==> config.mk <==
export PLATFORM = asap7
export DESIGN_NAME = seq_mult_n
export DESIGN_NICKNAME = d
export VERILOG_FILES = /design/src/rtl/mult_pkg.sv /design/src/rtl/ripple_adder_n.sv /design/src/rtl/seq_mult_n.sv
export SDC_FILE = /design/constraint.sdc
export NUM_CORES = 1
export LEC_CHECK = 0
export ABC_CLOCK_PERIOD_IN_PS = 324
export BUFFER_PORTS_ARGS = -buffer_cell BUFx2_ASAP7_75t_R
export CORE_MARGIN = 1
export CORE_UTILIZATION = 45
export CORNER = BC
export DETAILED_ROUTE_END_ITERATION = 12
export PLACE_DENSITY = 0.68
export SLEW_MARGIN = 40
export SYNTH_ARGS = -nofsm -noshare
export SYNTH_HDL_FRONTEND = slang
export SYNTH_SLANG_ARGS = --single-unit
==> constraint.sdc <==
# times in ps, capacitances in fF
create_clock -name clk -period 324 [get_ports clk]
set_clock_uncertainty 20 [all_clocks]
set_input_delay 48.6 -clock clk [delete_from_list [all_inputs] [get_ports clk]]
set_output_delay 48.6 -clock clk [all_outputs]
set_load 3 [all_outputs]
==> src/rtl/mult_pkg.sv <==
// mult_pkg: shared state encoding and defaults for the sequential multiplier
package mult_pkg;
   typedef enum logic [1:0] {IDLE, CALC, FIX, DONE} state_t;
   localparam int DEFAULT_MULT_WIDTH = 8;
endpackage

==> src/rtl/ripple_adder_n.sv <==
// ripple_adder_n: WIDTH-bit ripple-carry adder built from full-adder cells
module ripple_adder_n
   import mult_pkg::*;
#(
   parameter int WIDTH = DEFAULT_MULT_WIDTH
) (
   input  logic [WIDTH-1:0] a,
   input  logic [WIDTH-1:0] b,
   input  logic             cin,
   output logic [WIDTH-1:0] sum,
   output logic             cout
);
   logic [WIDTH:0] w_c;
   assign w_c[0] = cin;
   genvar i;
   generate
      for (i = 0; i < WIDTH; i++) begin : g_fa
         assign sum[i]     = a[i] ^ b[i] ^ w_c[i];
         assign w_c[i + 1] = (a[i] & b[i]) | (w_c[i] & (a[i] ^ b[i]));
      end
   endgenerate
   assign cout = w_c[WIDTH];
endmodule

==> src/rtl/seq_mult_n.sv <==
// seq_mult_n: sequential shift-and-add multiplier, unsigned or two's-complement, WIDTH+1 cycles per product
module seq_mult_n
   import mult_pkg::*;
#(
   parameter int WIDTH = DEFAULT_MULT_WIDTH
) (
   input  logic               clk,
   input  logic               rst_n,
   input  logic               start,
   input  logic               signed_en,
   input  logic [WIDTH-1:0]   num1,
   input  logic [WIDTH-1:0]   num2,
   output logic               ready,
   output logic               busy,
   output logic               done,
   output logic [2*WIDTH-1:0] result
);
   localparam int CNT_W = $clog2(WIDTH + 1);
   state_t               r_state, w_next;
   logic                 r_neg;
   logic [WIDTH-1:0]     r_mcand, r_hi, r_lo;
   logic [CNT_W-1:0]     r_cnt;
   logic [2*WIDTH-1:0]   r_result;
   logic                 w_accept, w_last, w_cout;
   logic [WIDTH-1:0]     w_mag1, w_mag2, w_addend, w_sum;
   logic [2*WIDTH-1:0]   w_prod;
   assign w_accept = start & ready;
   assign w_last   = r_cnt == CNT_W'(WIDTH - 1);
   assign w_mag1   = (signed_en & num1[WIDTH-1]) ? ~num1 + 1'b1 : num1;
   assign w_mag2   = (signed_en & num2[WIDTH-1]) ? ~num2 + 1'b1 : num2;
   assign w_addend = r_lo[0] ? r_mcand : '0;
   assign w_prod   = {r_hi, r_lo};
   assign result   = r_result;
   ripple_adder_n #(.WIDTH(WIDTH)) u_add (
      .a    (r_hi),
      .b    (w_addend),
      .cin  (1'b0),
      .sum  (w_sum),
      .cout (w_cout)
   );
   // state register
   always_ff @(posedge clk or negedge rst_n) begin
      if (!rst_n) r_state <= IDLE;
      else        r_state <= w_next;
   end
   // next state and handshake outputs decoded from the current state
   always_comb begin
      w_next = r_state;
      ready  = 1'b0;
      busy   = 1'b0;
      done   = 1'b0;
      case (r_state)
         IDLE: begin
            ready  = 1'b1;
            w_next = start ? CALC : IDLE;
         end
         CALC: begin
            busy   = 1'b1;
            w_next = w_last ? FIX : CALC;
         end
         FIX: begin
            busy   = 1'b1;
            w_next = DONE;
         end
         DONE: begin
            ready  = 1'b1;
            done   = 1'b1;
            w_next = start ? CALC : DONE;
         end
         default: w_next = IDLE;
      endcase
   end
   // datapath: latch magnitudes on accept, add-and-shift while calculating, apply sign in FIX
   always_ff @(posedge clk or negedge rst_n) begin
      if (!rst_n) begin
         r_neg    <= 1'b0;
         r_mcand  <= '0;
         r_hi     <= '0;
         r_lo     <= '0;
         r_cnt    <= '0;
         r_result <= '0;
      end else if (w_accept) begin
         r_neg   <= signed_en & (num1[WIDTH-1] ^ num2[WIDTH-1]);
         r_mcand <= w_mag1;
         r_lo    <= w_mag2;
         r_hi    <= '0;
         r_cnt   <= '0;
      end else if (r_state == CALC) begin
         r_hi  <= {w_cout, w_sum[WIDTH-1:1]};
         r_lo  <= {w_sum[0], r_lo[WIDTH-1:1]};
         r_cnt <= r_cnt + 1'b1;
      end else if (r_state == FIX) begin
         r_result <= r_neg ? ~w_prod + 1'b1 : w_prod;
      end
   end
endmodule

==> results.md, run 1 <==
* Result of the run: complete, but fails checks
* Violations in the final reports: negative setup slack
* Wire length on M2 at slightly above 300 microns
* Core Area at approximately 100 sq um
* Main area contributors after synthesis: DFFASRHQNx1_ASAP7_75t_R 39%, XOR2x2_ASAP7_75t_R 5.6%, OAI21x1_ASAP7_75t_R 4.3%, AO21x1_ASAP7_75t_R 3.6%, AO31x2_ASAP7_75t_R 3.5%
* Period utilization at 106%
* HP Class: in -> reg
* Synthesized area per cell at between 0.1 and 0.15 sq um
* Final antenna-violating net count at 0
* Routed wirelength normalized by instance count at around 1.6 microns
* Tightest Pin Transition at 156 ps
* Main synth FF type: DFFASRHQNx1_ASAP7_75t_R
* Start point of the worst min-delay path: num1[0]
* TritonCTS clock tree: done
* CTS H-Tree Depth at 2
* Count of endpoints failing hold in the final timing report at 0
* Setup violators final at 1
* Drt first-iter violations at 50
* Most numerous cell in the Yosys netlist: DFFASRHQNx1_ASAP7_75t_R
* Number of CTS-inserted buffers at 5
* Number of instances in the synthesized netlist at between 300 and 400
* Origin of the worst setup path: r_lo[0]$_DFFE_PN0P_
* Peak clock frequency supported by timing at 2.90 GHz
* Warning count from the yosys run at 1
* Clock input transition at the sequential cells of the worst setup and hold paths at roughly 28 ps
* Y dimension of the die at ~12 microns
* Area used by multi-input combinational logic at 24.6 sq um
* Number of clock sinks at 47
* Final core area utilization at a little over half
* 1st-pass router iterations at 4
* Antenna diode count at 0
* Hold-fix buffer count after cts at 0
* Leakage power summed over all cells at between 0.02 and 0.03 uW
* Number of unique standard cell types used by synthesis at 45
* Setup repair after global routing missed its margin: true
* Top-level I/O count at 39
* Clock latency of the later-clocked register in the worst-skew pair at around 40 ps
* Worst setup SP type: register
* Total routed wirelength at about 750 microns
* Leading area contributor after synthesis: DFFASRHQNx1_ASAP7_75t_R
* Final weighted congestion in routability-driven placement at roughly 0.54
* Synthesis-stage register bit count at 47
* Commonest cells in the synthesized netlist: 47 x DFFASRHQNx1_ASAP7_75t_R, 30 x INVx1_ASAP7_75t_R, 19 x AO21x1_ASAP7_75t_R
* Cell at the root of the clock tree: BUFx2_ASAP7_75t_R
* Post-CTS Resized at 0
* Worst slack on hold paths at 3.00 ps
* Critical path class: reg -> reg
* Minimum clock period after layout at roughly 340 ps
* VDD IR max at about 6.8 mV
* Mapped cell area at 46.0 sq um
* Count of input and output buffers at 38
* Final-report max-slew violation count at 0
* Crit. End Element: register
* Vias in the first global route at 2807
* Die boundary width at 12.1 microns
* Die area at 147 sq um
* Design Power at around 1600 uW
* FILL cells at 550
* Least setup slack across all paths after layout at -20.9 ps
* CTS Buffer Depth at 2
* DR vias at approximately 3000
* Starting density of the core at 45.9%
* Final routed DRC violation total at 0
* Power density over the cells at between 20000 and 30000 nW/um^2
* Async SR Flop Fraction at 100%
* Seq. cell area at ~18 sq um
* Wire length of the first global-routing pass at 1.27 mm
* Maximum capacitance violations at 0
* Ratio of cells with drive above 1 in the final layout at a little over a third
* Maximum number of pins on one net before global-route repair at 48
* Overall overflow remaining after global route at 0
* Synthesis-to-finish area growth at 13.5%
* CP required at between 300 and 400 ps
* Worst Path Max Fanout at 3
* Placed wire-length estimate after detailed placement at roughly 560 microns
* Overall routing resource usage at 6.41%
* M3 routed WL at between 300 and 400 microns
* Synth top area share at between 30% and 40%
* M4 WL post-DR at between 60 and 70 microns
* Max-slew headroom at the worst pin at 51.2%
* FF-to-FF Start: r_lo[0]$_DFFE_PN0P_
* Sequential cell area fraction in the yosys report at a little under 40%
* Data arrival time of the worst path at 352 ps
* Final net count at approximately 420
* Post-DR vias/cell at 6.50
* Total number of placement rows at 37
[cells by family (layout without fill, tap and decap cells)]
group | after synthesis | in the layout | synth area share (%)
buffers and inverters | 52 | 87 | 7.79
other | 1 | 47 | 0.0951
adders and majority gates | 8 | 8 | 3.39
DFF | 47 | 47 | 38.7
xor gates and xnor gates | 22 | 22 | 7.83
AOI/OAI and AO/OA | 84 | 84 | 22.3
and+or+nand+nor | 95 | 95 | 19.9
[power breakdown]
| group | switching [uW] | internal, uW | leakage, uW |
|---|---|---|---|
| sequential | 132 | 376 | 0.00553 |
| combinational | 464 | 502 | 0.0215 |
| clock | 64.0 | 25.0 | 0.000261 |
[critical path, cell delays in order, from the launching register on]
cell,delay [ps]
DFFASRHQNx1_ASAP7_75t_R,50
BUFx3_ASAP7_75t_R,18
OR2x2_ASAP7_75t_R,17
FAx1_ASAP7_75t_R,15
INVx1_ASAP7_75t_R,12
FAx1_ASAP7_75t_R,17
INVx1_ASAP7_75t_R,13
FAx1_ASAP7_75t_R,18
INVx1_ASAP7_75t_R,13
FAx1_ASAP7_75t_R,17
INVx1_ASAP7_75t_R,13
FAx1_ASAP7_75t_R,17
INVx1_ASAP7_75t_R,13
FAx1_ASAP7_75t_R,22
FAx1_ASAP7_75t_R,46
OAI22x1_ASAP7_75t_R,12
[cell usage in the layout, fill, tap and decap left out, drive strengths merged, types with 11 or more instances in the layout]
| cell | instances |
|---|---|
| BUF | 55 |
| DFFASRHQN | 47 |
| TIEHI | 47 |
| INV | 32 |
| AO21 | 24 |
| AND3 | 20 |
| XOR2 | 20 |
| OAI21 | 17 |
| AND2 | 17 |
| OA21 | 16 |
| OR3 | 15 |
| NAND2 | 11 |
| AND4 | 11 |
[metrics by stage]
stage	instance area (sq um)	setup TNS [ps]	cells	worst slack, ps
4_1_cts	52.2	-21.2	464	-21.2
3_5_place_dp	51.7	-21.2	457	-21.2
2_1_floorplan	48.0	-21.2	355	-21.2
3_3_place_gp	51.7	-13.2	457	-13.2
5_1_grt	52.2	-46.1	464	-33.9
6_report	52.2	-20.9	464	-20.9
[per-layer routing]
| layer | up-vias | GRT usage (%) | part of all wire (%) |
|---|---|---|---|
| M1 | 1159 | - | - |
| M2 | 1710 | 15.2 | 41 |
| M3 | 131 | 12.7 | 48 |
| M4 | 15 | 2.00 | 8.4 |
| M5 | 0 | 1.48 | 1.7 |
| M6 | 0 | 0 | 0 |
| M7 | - | 0 | 0 |
[registers in the layout, indices dropped and copies added (netlist names)]
register	cells
result	16
r_hi	8
r_lo	8
r_mcand	8
r_cnt	4
r_state	2
r_neg	1
[worst paths after layout]
check / to / slack (ps) / cells past startpoint
setup / recovery: r_hi[6]$_DFFE_PN0P_ / -21 / 15
hold / removal: r_mcand[0]$_DFFE_PN0P_ / 3 / 2
setup reg to reg: r_hi[6]$_DFFE_PN0P_ / -21 / 15
hold reg to reg: r_cnt[3]$_DFFE_PN0P_ / 18 / 1
max in group asynchronous: r_mcand[3]$_DFFE_PN0P_ / 238 / 1
min in group asynchronous: result[2]$_DFFE_PN0P_ / 13 / 1
[layout make-up]
class / count / share of cell area [%]
Clock buffer: 6 / 0.838
Tie cell: 47 / 3.94
Inverter: 32 / 2.76
Multi-Input combinational cell: 209 / 47.1
Tap cell: 74 / 4.13
Timing Repair Buffer: 49 / 7.15
Sequential cell: 47 / 34.1
[repair_timing]
action	in CTS	in global routing
pin swaps	1	0
endpoints found under the setup margin	2	3
setup buffers	1	0
(Power assumes the default switching activity.)
==> run 2: changes to the inputs <==
--- a/config.mk
+++ b/config.mk
@@ -5,13 +5,13 @@
 export SDC_FILE = /design/constraint.sdc
 export NUM_CORES = 1
 export LEC_CHECK = 0
-export ABC_CLOCK_PERIOD_IN_PS = 324
+export ABC_CLOCK_PERIOD_IN_PS = 420
 export BUFFER_PORTS_ARGS = -buffer_cell BUFx2_ASAP7_75t_R
 export CORE_MARGIN = 1
 export CORE_UTILIZATION = 45
 export CORNER = BC
 export DETAILED_ROUTE_END_ITERATION = 12
-export PLACE_DENSITY = 0.68
+export PLACE_DENSITY = 0.66
 export SLEW_MARGIN = 40
 export SYNTH_ARGS = -nofsm -noshare
 export SYNTH_HDL_FRONTEND = slang
==> constraint.sdc (replaced) <==
# times in ps, capacitances in fF
create_clock -name clk -period 420 [get_ports clk]
set_clock_uncertainty 20 [all_clocks]
set_input_delay 63 -clock clk [delete_from_list [all_inputs] [get_ports clk]]
set_output_delay 63 -clock clk [all_outputs]
set_load 3 [all_outputs]
==> run 2 against run 1 <==
The run now ends clean. Combinational power decreased by 26%. Highest routed layer is now M6. Largest cell class unchanged. First-iteration DRC count rose by 110%. Maximum frequency down 10%. Die area unchanged.
==> results.md, run 2 (synthesized netlist as in run 1, its figures left out) <==
* 1st-pass router iterations at 4
* Final routed DRC violation total at 0
* Peak clock frequency supported by timing at 2.61 GHz
* Setup violators final at 0
* Hold-fix buffer count after cts at 0
* Final-report max-slew violation count at 0
* Maximum capacitance violations at 0
* Fraction of power spent switching nets at about two fifths
* Result of the run: complete, no violations
* Final core area utilization at between 50 and 60%
* Sum of negative setup slack at 0 ps
* Y dimension of the die at 12.1 microns
* Ordered cell list for the critical path: OR3x1, FAx1, INVx1, FAx1, INVx1, FAx1, INVx1, FAx1, INVx1, FAx1, INVx1, FAx1, FAx1, OAI22x1
* Final weighted congestion in routability-driven placement at 0.542
* VDD IR max at roughly 6.5 mV
* Final antenna-violating net count at 0
* Worst setup timing slack at the placement stage at between 30 and 40 ps
* Placed wire-length estimate after detailed placement at around 560 microns
* CP peak stage delay at a little under 60 ps
* Flop pwr share at between 30% and 40%
* HP Class: in -> reg
* Buf/Inv on CP at 5
* Routed wirelength normalized by instance count at about 1.7 microns
* Starting density of the core at approximately 46%
* Total number of placement rows at 37
* Overall routing resource usage at approximately 6.5%
* Core Area at 100 sq um
* CP required at approximately 430 ps
* Wire length on M2 at about 310 microns
* Number of buffers inserted to repair setup after CTS at 0
* Crit. End Element: register
* Data arrival time of the worst path at 391 ps
* Antenna diode count at 0
* Worst setup SP type: register
* Cell at the root of the clock tree: BUFx2_ASAP7_75t_R
* Number of clock sinks at 47
* DR vias at 2977
* Die area at between 100 and 150 sq um
* Vias in the first global route at 2733
* Post-DR vias/cell at around 6.5
* Clock input transition at the sequential cells of the worst setup and hold paths at approximately 30 ps
* Worst Path Max Fanout at 7
* Minimum clock period after layout at 384 ps
* Most common cell type on the critical path: FAx1_ASAP7_75t_R
* Drt first-iter violations at approximately 110
* Flip-flop count of the largest register, all copies and words added at 16
* Number of CTS-inserted buffers at 5
* CTS Buffer Depth at 2
* Die boundary width at roughly 12 microns
* Final net count at around 400
* Power share of the combinational group at 57.2%
* Maximum number of pins on one net before global-route repair at 48
* Cell-internal power at between 700 and 800 uW
* Wire length of the first global-routing pass at approximately 1.3 mm
* Max-slew headroom at the worst pin at between 40 and 50%
* Overall overflow remaining after global route at 0
* M3 routed WL at between 300 and 400 microns
* Post-CTS Resized at 0
* Period utilization at about nine tenths
* Top-level I/O count at 39
* Least setup slack across all paths after layout at around 36 ps
* Count of endpoints failing hold in the final timing report at 0
* Power density over the cells at between 20000 and 25000 nW/um^2
* Dominant delay contributor by cell family on the critical path: adder cells
* Count of input and output buffers at 38
* Leakage power summed over all cells at about 0.027 uW
* Ratio of cells with drive above 1 in the final layout at between 30 and 40%
* Clock latency of the later-clocked register in the worst-skew pair at 41 ps
* Setup repair after global routing missed its margin: false
* M4 WL post-DR at 63 microns
* Critical path class: reg -> reg
* Commonest non-fill, non-tap cells in the layout: 47 x DFFASRHQNx1_ASAP7_75t_R, 47 x TIEHIx1_ASAP7_75t_R, 43 x BUFx2_ASAP7_75t_R
* Clock Power Share at roughly a tenth
* Sw Pwr at about 510 uW
* Total routed wirelength at approximately 760 microns
* TritonCTS clock tree: done
* CTS H-Tree Depth at 2
* Synthesis-to-finish area growth at 13.1%
* Tightest Pin Transition at ~180 ps
* Master of the slowest instance on the critical path: DFFASRHQNx1_ASAP7_75t_R
[run 2: cell type report]
cell class / count / area (sq um)
sequential: 47 / 17.8
tie: 47 / 2.06
clock buffer: 8 / 1.06
multi-input combinational: 209 / 24.6
tap: 74 / 2.16
inverter: 32 / 1.44
timing repair buffer: 40 / 2.95
fill: 556 / 48.3
[run 2: path summary, 6_finish.rpt]
| kind | depth (start not counted) | slack, ps | to | from |
|---|---|---|---|---|
| worst max-delay path | 14 | 36 | r_hi[6]$_DFFE_PN0P_ | r_lo[0]$_DFFE_PN0P_ |
| worst min-delay path | 2 | 16 | r_mcand[0]$_DFFE_PN0P_ | num1[0] |
| worst max register to register | 14 | 36 | r_hi[6]$_DFFE_PN0P_ | r_lo[0]$_DFFE_PN0P_ |
| worst min register to register | 1 | 18 | r_cnt[3]$_DFFE_PN0P_ | r_cnt[3]$_DFFE_PN0P_ |
| max in group asynchronous | 1 | 318 | r_lo[6]$_DFFE_PN0P_ | rst_n |
| min in group asynchronous | 1 | 25 | result[2]$_DFFE_PN0P_ | rst_n |
[run 2: per-stage QoR]
stage | hold slack (ps) | instances | total power, uW | cell area, sq um
6_report | 16.5 | 457 | 1240 | 52.1
5_1_grt | 13.3 | 457 | 1290 | 52.1
4_1_cts | 16.0 | 457 | 1250 | 52.1
3_5_place_dp | 18.3 | 449 | 1130 | 51.0
3_3_place_gp | 18.1 | 449 | 1120 | 51.0
2_1_floorplan | 17.0 | 355 | 1070 | 48.0
[run 2: power by group through the flow]
stage | registers (uW) | clock network (uW) | logic [uW]
final | 413 | 118 | 711
after global routing | 421 | 126 | 746
after CTS | 413 | 120 | 715
after detailed placement | 418 | 0 | 713
after global placement | 416 | 0 | 706
after floorplan | 369 | 0 | 698
[run 2: metal layers]
layer	vias to the layer above	track usage [%]	part of all wire, %
M3	134	13.1	50
M4	15	2.08	8.2
M6	0	0	0.13
M7	-	0	0
M2	1683	15.5	40
M5	2	1.29	1.4
M1	1143	-	-
